## src/rtl/branch_predict_resolve_unit.sv

```systemverilog
// Execute-stage resolver for JAL/JALR/conditional branches with a direct-mapped
// branch history/target table looked up by fetch and registered redirect/flush.
module branch_predict_resolve_unit #(
    parameter int unsigned XLEN        = 32,
    parameter int unsigned ADDR_W      = 8,
    parameter int unsigned BHT_ENTRIES = 16,
    parameter int unsigned CNT_W       = 16
) (
    input  logic              clk,
    input  logic              reset,
    input  logic [XLEN-1:0]   fetch_pc,
    output logic              fetch_pred_taken,
    output logic [ADDR_W-1:0] fetch_pred_target,
    input  logic              valid_in,
    input  logic [XLEN-1:0]   pc,
    input  logic [31:0]       instruction,
    input  logic [XLEN-1:0]   first_operand,
    input  logic [XLEN-1:0]   second_operand,
    input  logic              predicted_taken,
    input  logic [ADDR_W-1:0] predicted_target,
    input  logic              clear_counters,
    output logic              resolved_valid,
    output logic              the_branch_is_taken,
    output logic [ADDR_W-1:0] address_to_branch,
    output logic [ADDR_W-1:0] return_address,
    output logic              return_address_usage,
    output logic [4:0]        return_address_reg,
    output logic              flush_indicator,
    output logic [CNT_W-1:0]  branch_count,
    output logic [CNT_W-1:0]  mispredict_count
);

    localparam int unsigned IDX_W = $clog2(BHT_ENTRIES);

    typedef enum logic [6:0] {
        OP_JAL    = 7'b1101111,
        OP_JALR   = 7'b1100111,
        OP_BRANCH = 7'b1100011
    } opcode_e;

    logic [6:0]        opcode;
    logic [2:0]        funct3;
    logic              is_jal, is_jalr, is_br, ctrl;
    logic [XLEN-1:0]   imm_j, imm_i, imm_b, tgt_full, pc_plus4;
    logic              taken, mispredict;
    logic [ADDR_W-1:0] tgt;
    logic [IDX_W-1:0]  look_idx, upd_idx;
    logic [1:0]        ctr_d;

    logic              bht_valid_q [BHT_ENTRIES];
    logic [1:0]        bht_ctr_q   [BHT_ENTRIES];
    logic [ADDR_W-1:0] bht_tgt_q   [BHT_ENTRIES];

    logic              res_q, res_d, tk_q, tk_d, rau_q, rau_d, fl_q, fl_d;
    logic [ADDR_W-1:0] addr_q, addr_d, ra_q, ra_d;
    logic [4:0]        rar_q, rar_d;
    logic [CNT_W-1:0]  bc_q, bc_d, mc_q, mc_d;

    assign opcode = instruction[6:0];
    assign funct3 = instruction[14:12];
    assign is_jal  = (opcode == OP_JAL);
    assign is_jalr = (opcode == OP_JALR);
    assign is_br   = (opcode == OP_BRANCH) && (funct3 != 3'b010) && (funct3 != 3'b011);
    // The instruction behind a flush is wrong-path, so it is never resolved.
    assign ctrl    = valid_in && !fl_q && (is_jal || is_jalr || is_br);

    assign imm_j = {{(XLEN-21){instruction[31]}}, instruction[31], instruction[19:12],
                    instruction[20], instruction[30:21], 1'b0};
    assign imm_i = {{(XLEN-12){instruction[31]}}, instruction[31:20]};
    assign imm_b = {{(XLEN-13){instruction[31]}}, instruction[31], instruction[7],
                    instruction[30:25], instruction[11:8], 1'b0};

    assign pc_plus4 = pc + XLEN'(4);

    always_comb begin
        tgt_full = pc + imm_b;
        if (is_jal) begin
            tgt_full = pc + imm_j;
        end else if (is_jalr) begin
            tgt_full = (first_operand + imm_i) & ~XLEN'(1);
        end
    end
    assign tgt = tgt_full[ADDR_W-1:0];

    always_comb begin
        taken = 1'b1;
        if (is_br) begin
            unique case (funct3)
                3'b000:  taken = (first_operand == second_operand);
                3'b001:  taken = (first_operand != second_operand);
                3'b100:  taken = ($signed(first_operand) <  $signed(second_operand));
                3'b101:  taken = ($signed(first_operand) >= $signed(second_operand));
                3'b110:  taken = (first_operand <  second_operand);
                default: taken = (first_operand >= second_operand);
            endcase
        end
    end

    assign mispredict = (taken != predicted_taken) || (taken && (tgt != predicted_target));

    assign look_idx = fetch_pc[IDX_W+1:2];
    assign upd_idx  = pc[IDX_W+1:2];

    assign fetch_pred_taken  = bht_valid_q[look_idx] & bht_ctr_q[look_idx][1];
    assign fetch_pred_target = bht_valid_q[look_idx] ? bht_tgt_q[look_idx] : '0;

    always_comb begin
        ctr_d = bht_ctr_q[upd_idx];
        if (is_jal || is_jalr) begin
            ctr_d = 2'b11;
        end else if (taken) begin
            if (ctr_d != 2'b11) ctr_d = ctr_d + 2'd1;
        end else begin
            if (ctr_d != 2'b00) ctr_d = ctr_d - 2'd1;
        end
    end

    always_ff @(posedge clk or posedge reset) begin
        if (reset) begin
            for (int unsigned i = 0; i < BHT_ENTRIES; i++) begin
                bht_valid_q[i] <= 1'b0;
                bht_ctr_q[i]   <= 2'b01;
                bht_tgt_q[i]   <= '0;
            end
        end else if (ctrl) begin
            bht_ctr_q[upd_idx] <= ctr_d;
            if (taken) begin
                bht_valid_q[upd_idx] <= 1'b1;
                bht_tgt_q[upd_idx]   <= tgt;
            end
        end
    end

    always_comb begin
        res_d  = ctrl;
        tk_d   = ctrl && taken;
        addr_d = '0;
        ra_d   = '0;
        rau_d  = 1'b0;
        rar_d  = '0;
        fl_d   = ctrl && mispredict;
        if (ctrl) begin
            addr_d = taken ? tgt : pc_plus4[ADDR_W-1:0];
            if (is_jal || is_jalr) begin
                ra_d  = pc_plus4[ADDR_W-1:0];
                rau_d = 1'b1;
                rar_d = instruction[11:7];
            end
        end
        bc_d = bc_q;
        mc_d = mc_q;
        if (clear_counters) begin
            bc_d = '0;
            mc_d = '0;
        end else begin
            if (res_d && (bc_q != '1)) bc_d = bc_q + 1'b1;
            if (fl_d  && (mc_q != '1)) mc_d = mc_q + 1'b1;
        end
    end

    always_ff @(posedge clk or posedge reset) begin
        if (reset) begin
            res_q  <= 1'b0;
            tk_q   <= 1'b0;
            addr_q <= '0;
            ra_q   <= '0;
            rau_q  <= 1'b0;
            rar_q  <= '0;
            fl_q   <= 1'b0;
            bc_q   <= '0;
            mc_q   <= '0;
        end else begin
            res_q  <= res_d;
            tk_q   <= tk_d;
            addr_q <= addr_d;
            ra_q   <= ra_d;
            rau_q  <= rau_d;
            rar_q  <= rar_d;
            fl_q   <= fl_d;
            bc_q   <= bc_d;
            mc_q   <= mc_d;
        end
    end

    assign resolved_valid       = res_q;
    assign the_branch_is_taken  = tk_q;
    assign address_to_branch    = addr_q;
    assign return_address       = ra_q;
    assign return_address_usage = rau_q;
    assign return_address_reg   = rar_q;
    assign flush_indicator      = fl_q;
    assign branch_count         = bc_q;
    assign mispredict_count     = mc_q;

    logic unused_bits;
    assign unused_bits = ^{fetch_pc[XLEN-1:IDX_W+2], fetch_pc[1:0],
                           tgt_full[XLEN-1:ADDR_W], pc_plus4[XLEN-1:ADDR_W]};

endmodule

```

## config.mk

```make
export PLATFORM = asap7
export DESIGN_NAME = branch_predict_resolve_unit
export DESIGN_NICKNAME = d
export VERILOG_FILES = /design/src/rtl/branch_predict_resolve_unit.sv
export SDC_FILE = /design/constraint.sdc
export NUM_CORES = 1
export LEC_CHECK = 0
export ABC_CLOCK_PERIOD_IN_PS = 1340
export BUFFER_PORTS_ARGS = -buffer_cell BUFx2_ASAP7_75t_R
export CORE_MARGIN = 1.5
export CORE_UTILIZATION = 50
export CORNER = TC
export DETAILED_ROUTE_END_ITERATION = 6
export PLACE_DENSITY = 0.74
export SLEW_MARGIN = 40
export SYNTH_ARGS = -nofsm -noshare
export SYNTH_HDL_FRONTEND = slang
export SYNTH_SLANG_ARGS = --single-unit
```

## constraint.sdc

```tcl
# times in ps, capacitances in fF
create_clock -name clk -period 1340 [get_ports clk]
set_input_delay 268 -clock clk [delete_from_list [all_inputs] [get_ports clk]]
set_output_delay 268 -clock clk [all_outputs]
set_load 5 [all_outputs]
```

== Yosys cells after proc, flatten, opt, wreduce, memory -nomap -nowiden ==
Cells that the tools add are included.
Word-level totals
  output and inout bits: 66
  register bits after elaboration: 233
Operators by class
  bitwise gates (word level): 4
  add/subtract/negate cells: 8
  multiplexer cells: 41
  reduce and logical (&&, ||, !) cells: 19
  $lt $le $gt $ge: 7
  equal/unequal tests: 16
Operator list (number)
  $bwmux 128: 1
  $mux 8: 10
  $ge 32x32->1: 2
  $lt 32x32->1: 2
  $mux 16: 4
  $add 16x1->16 const B: 2
  $bmux 8 s4: 1
  $bwmux 32: 1
  $demux 8 s4: 1
  $eq 32x32->1: 1
  $ne 16x16->1 const B: 2
  $ne 32x32->1: 1
  $add 8x8->8: 3
  $eq 7x7->1 const B: 3
  $mux 2: 9
  $bmux 2 s4: 2
  $or 16x16->16: 1
  $ge 5x5->1 const B: 2
  $logic_and 1x1->1: 10
  $mux 5: 2
  $not 4->5: 2
  $eq 3x3->1 const B: 3
  $add 8x3->8 const B: 1
  $demux 2 s4: 1
  18 further kinds: 28

== Logic depth before layout (Yosys ltp) ==
  word-level depth: 10
  depth in mapped cells: 22

== Least setup slack after synthesis ==
OpenSTA, ideal clock, no wires.
  path type: input-to-reg
  from: input port first_operand[0]
  to: register mc_q[3] (netlist: mispredict_count[3])
  cell stages on the path: 21
  data required time: 1321.0 ps
  setup time: 19.0 ps
  arrival time: 822.2 ps
  setup slack: 498.7 ps
  cell sequence: AND2x2 FAx1 INVx1 MAJx2 MAJx2 INVx1 FAx1 INVx1 FAx1 XOR2x2 NAND2x1 OA211x2 AO21x1 XNOR2x2 XNOR2x2 AND5x1 AND5x1 AND2x4 OA31x2 BUFx6f AO22x2
On the way
  word-level cells in the longest chain between the ends: 9
  elaborated cells between the ends (all ways): 18
  those cells by class: 1 x add/sub; 4 x order compare; 4 x eq/ne; 4 x mux; 5 x reduce/logical
RTL lines
  start: declaration: RTL line 17  | input logic [XLEN-1:0] first_operand,
  branches (longest 5 deep; another with $ge 32x32->1)
  $logic_or 1x1->1 *: RTL line 99  | assign mispredict = (taken != predicted_taken) || (taken && (tgt != predicted_target));
  $logic_and 1x1->1 *: RTL line 141  | fl_d = ctrl && mispredict;
  $logic_and 1x1->1 *: RTL line 157  | if (fl_d && (mc_q != '1)) mc_d = mc_q + 1'b1;
  $reduce_bool 2->1 (no source line) *
  end signal: assignment: RTL line 181  | mc_q <= mc_d;
  end: declaration: RTL line 57  | logic [CNT_W-1:0] bc_q, bc_d, mc_q, mc_d;
Mark *: on every way between the ends.
A chain may end at the register's enable or synchronous reset.

== Worst setup path in the final report ==
  from: input port fetch_pc[2]
  to: output port fetch_pred_taken
On the way
  word-level cells in the longest chain between the ends: 5
  elaborated cells between the ends (all ways): 8
  those cells by class: 6 x mux; 2 x bitwise
RTL lines
  start: declaration: RTL line 11  | input logic [XLEN-1:0] fetch_pc,
  $not 4->5 (implied by the code) *: RTL line 104  | assign fetch_pred_taken = bht_valid_q[look_idx] & bht_ctr_q[look_idx][1];
  $bmux 1 s4 or $bmux 2 s4 (tied branches): RTL line 104
  $mux 1 (implied by the code) or $mux 2 (tied branches) (2 in a row): RTL line 104
  $and 1x1->1 *: RTL line 104
  end: declaration: RTL line 12  | output logic fetch_pred_taken,
Mark *: on every way between the ends. The rest lies on a longest branch, timed or not. The select of a mux whose other input is x is not followed.

==> flow_metrics.py <==
metrics = {
    "critical_path": {
        "critPathBufInv": 4,
        "crit_fanout": 75,
        "end_kind": "output port",
        "crit_required_ps": 1072,
        "arrival_ps": 627,
        "r2r-start": "mispredict_count[1]",
        "cp_cell_sequence": "BUFx4 -> BUFx16f -> BUFx6f -> NAND2x1 -> OA211x2 -> OR3x1 -> AND3x1 -> OR2x2 -> OA21x2 -> BUFx2",
        "crit_start": "fetch_pc[2]",
        "criticalPathCategory": "in2out",
        "path_delay_family": "buffers and inverters",
        "worst_setup_path_start_kind": "primary input",
        "critical-path-max-stage-delay_ps": 66,
        "cp_slowest_cell": "BUFx6f",
    },
    "placement": {
        "dp_slack_ps": 358,
        "dpl-instance-area_um2": 244,
        "gp_congestion": 0.561,
        "port_buffers": 177,
        "place_hpwl_um": 3470,
        "dpl.cell_count": 2118,
    },
    "logic_synthesis": {
        "yosysSeqAreaShare_pct": 39.9,
        "postSynthAreaPerCell_um2": 0.136,
        "synth-seq-cells": 233,
        "yosysTopAreaCellShare_pct": 39.9,
        "synth_cell_types": 43,
        "syn_area_um2": 222,
        "synth_warnings": 1,
        "yosysTopAreaCell": "DFFASRHQNx1",
        "syn_inst": 1629,
        "synthTopCellsByArea": "DFFASRHQNx1, NAND2x1, OA21x2",
    },
    "clocking": {
        "cts.sinks": 233,
        "clkTransAtPathRegs_ps": 15,
        "ctsRootBufferMaster": "BUFx4",
        "cts_tree": "done",
        "cts_resized": 0,
        "clock_latency_ps": 102,
        "cts_buffer_depth": 3,
        "cts_setup_buffers": 0,
        "htreeDepth": 1,
        "hold_buffers": 0,
        "cts-buffers-inserted": 29,
    },
    "die": {
        "initial_core_util_pct": 50.7,
        "placementRows": 77,
        "core_um2": 437,
        "io_pins": 239,
        "die-area_um2": 578,
        "die_w_um": 24.1,
        "die_y_um": 24.1,
    },
    "sta": {
        "rsz0062_at_grt": "false",
        "relSlewSlack_pct": 46.8,
        "final.setup.worst_slack_ps": 445,
        "fin_skew_ps": 6.97,
        "slew_violations": 0,
        "hold_violations": 0,
        "period_share_pct": 66.8,
        "max_clock_freq_mhz": 1120,
        "worstMarginPinSlew_ps": 170,
        "setup_tns_ps": 0,
        "post-route-min-period_ps": 895,
        "setup_viol": 0,
    },
    "cells_and_area": {
        "largest_reg_flops": 128,
        "layout_commonest_cell": "NAND2x1",
        "drive_above_1_share_pct": 36.3,
        "diodes": 0,
        "fillers": 2251,
        "top_register": "bht_tgt_q",
        "largest_registers": "bht_tgt_q x128, bht_ctr_q x32",
        "final_nets": 2187,
        "design_area_um2": 254,
        "fin_cells": 2177,
        "area_growth_syn_to_layout_pct": 14.8,
        "final_cell_mix": "NAND2x1, DFFASRHQNx1, TIEHIx1",
    },
    "drt": {
        "first_pass_iters": 4,
        "dr.first_iter.drc_count": 414,
        "totalWireLength_um": 4910,
        "drc": 0,
        "viasPerCell": 7.37,
        "vias": 16047,
        "wl_per_cell_um": 2.25,
        "postRouteAntennaNets": 0,
    },
    "power": {
        "p_leak_uw": 0.203,
        "cellPowerDensity_nw_per_um2": 1730,
        "ir_worst_vdd_uv": 1370,
    },
    "min_path": {
        "hold_path.class": "reg2reg",
        "min_from": "bht_valid_q[1]",
    },
    "run_status": {
        "status": "complete, no violations",
    },
    "grt": {
        "grt_pass1_wl_um": 7690,
        "overflow": 0,
        "globalRouteTotalUtil_pct": 9.96,
        "grt_pass1_vias": 14624,
        "grt_max_degree": 104,
    },
    "run": {
        "max-cap-violations": 0,
    },
}
## layout make-up
cell class                      instances  area, um2  share of cell area (%)
Tie cell                              233       10.2                    4.01
Sequential cell                       233       88.3                    34.7
Clock buffer                           50       7.70                    3.03
Multi-Input combinational cell       1091        117                    45.9
Clock inverter                          2      0.160                  0.0631
Tap cell                              154       4.49                    1.77
Timing Repair Buffer                  197       17.2                    6.76
Inverter                              217       9.54                    3.75
## synth_stat cells
| cell | count |
|---|---|
| AND2x2 | 61 |
| AND2x4 | 1 |
| AND3x1 | 40 |
| AND4x1 | 15 |
| AND5x1 | 6 |
| AO211x2 | 1 |
| AO21x1 | 56 |
| AO221x1 | 6 |
| AO222x2 | 2 |
| AO22x1 | 8 |
| AO22x2 | 2 |
| AO31x2 | 3 |
| AO32x1 | 5 |
| AOI211x1 | 5 |
| AOI21x1 | 19 |
| AOI221x1 | 1 |
| AOI22x1 | 1 |
| BUFx12f | 1 |
| BUFx2 | 69 |
| BUFx3 | 13 |
| BUFx6f | 4 |
| DFFASRHQNx1 | 233 |
| FAx1 | 12 |
| INVx1 | 217 |
| MAJx2 | 20 |
| NAND2x1 | 307 |
| NAND3x1 | 4 |
| NAND3x2 | 16 |
| NOR2x1 | 16 |
| NOR3x1 | 1 |
| OA211x2 | 107 |
| OA21x2 | 177 |
| OA22x2 | 4 |
| OA31x2 | 1 |
| OAI21x1 | 10 |
| OAI22x1 | 8 |
| OR2x2 | 23 |
| OR3x1 | 69 |
| OR4x1 | 14 |
| OR5x1 | 3 |
| TIEHIx1 | 1 |
| XNOR2x2 | 52 |
| XOR2x2 | 15 |
## kinds of logic (layout without fill, tap and decap cells)
kind of cell / after synthesis / in the layout / share of synthesized area, %
flops: 233 / 233 / 39.9
simple gates: 576 / 576 / 24.7
compound gates: 416 / 416 / 20.8
fa+ha+maj: 32 / 32 / 2.29
buf+inv: 304 / 466 / 7.45
other cells: 1 / 233 / 0.0197
xor+xnor: 67 / 67 / 4.85
## worst register-to-register path: stages (launching register included)
cell         delay [ps]
DFFASRHQNx1          72
OR4x1                57
OR3x1                49
OR3x1                52
OR4x1                55
OR2x2                35
OR3x1                43
OR3x1                44
NAND3x1              22
AO221x1              88
AOI21x1              35
AO21x1               27
## final timing paths
path,end,cells past startpoint,slack [ps]
worst min-delay path,bht_valid_q[1],1,56
worst max register to register,mispredict_count[7],11,753
worst min register to register,bht_valid_q[1],1,56
min in group asynchronous,mispredict_count[7],2,166
worst max-delay path,fetch_pred_taken,10,445
max in group asynchronous,bht_ctr_q[16],6,924
## per-layer routing
| metal | up-vias | global-route usage (%) | wire (um) |
|---|---|---|---|
| M3 | 1049 | 19.6 | 2320 |
| M6 | 0 | 0 | 0 |
| M4 | 151 | 2.99 | 623 |
| M7 | - | 0 | 0 |
| M1 | 5898 | - | - |
| M2 | 8947 | 24.1 | 1800 |
| M5 | 2 | 2.22 | 164 |
## report_power, final
| part | leakage [uW] | internal (uW) | switching (uW) |
|---|---|---|---|
| sequential | 0.0436 | 162 | 2.32 |
| combinational | 0.149 | 40.3 | 52.2 |
| clock | 0.0104 | 108 | 74.6 |
## through the flow
stage | power [uW] | hold slack [ps] | util, %
CTS | 439 | 55.8 | 57.7
finish | 440 | 55.7 | 58.2
detailed placement | 259 | 55.6 | 55.9
global route | 453 | 56.8 | 58.2
floorplan | 244 | 53.9 | -
global placement | 257 | 55.6 | 55.6
(Power assumes the default switching activity.)
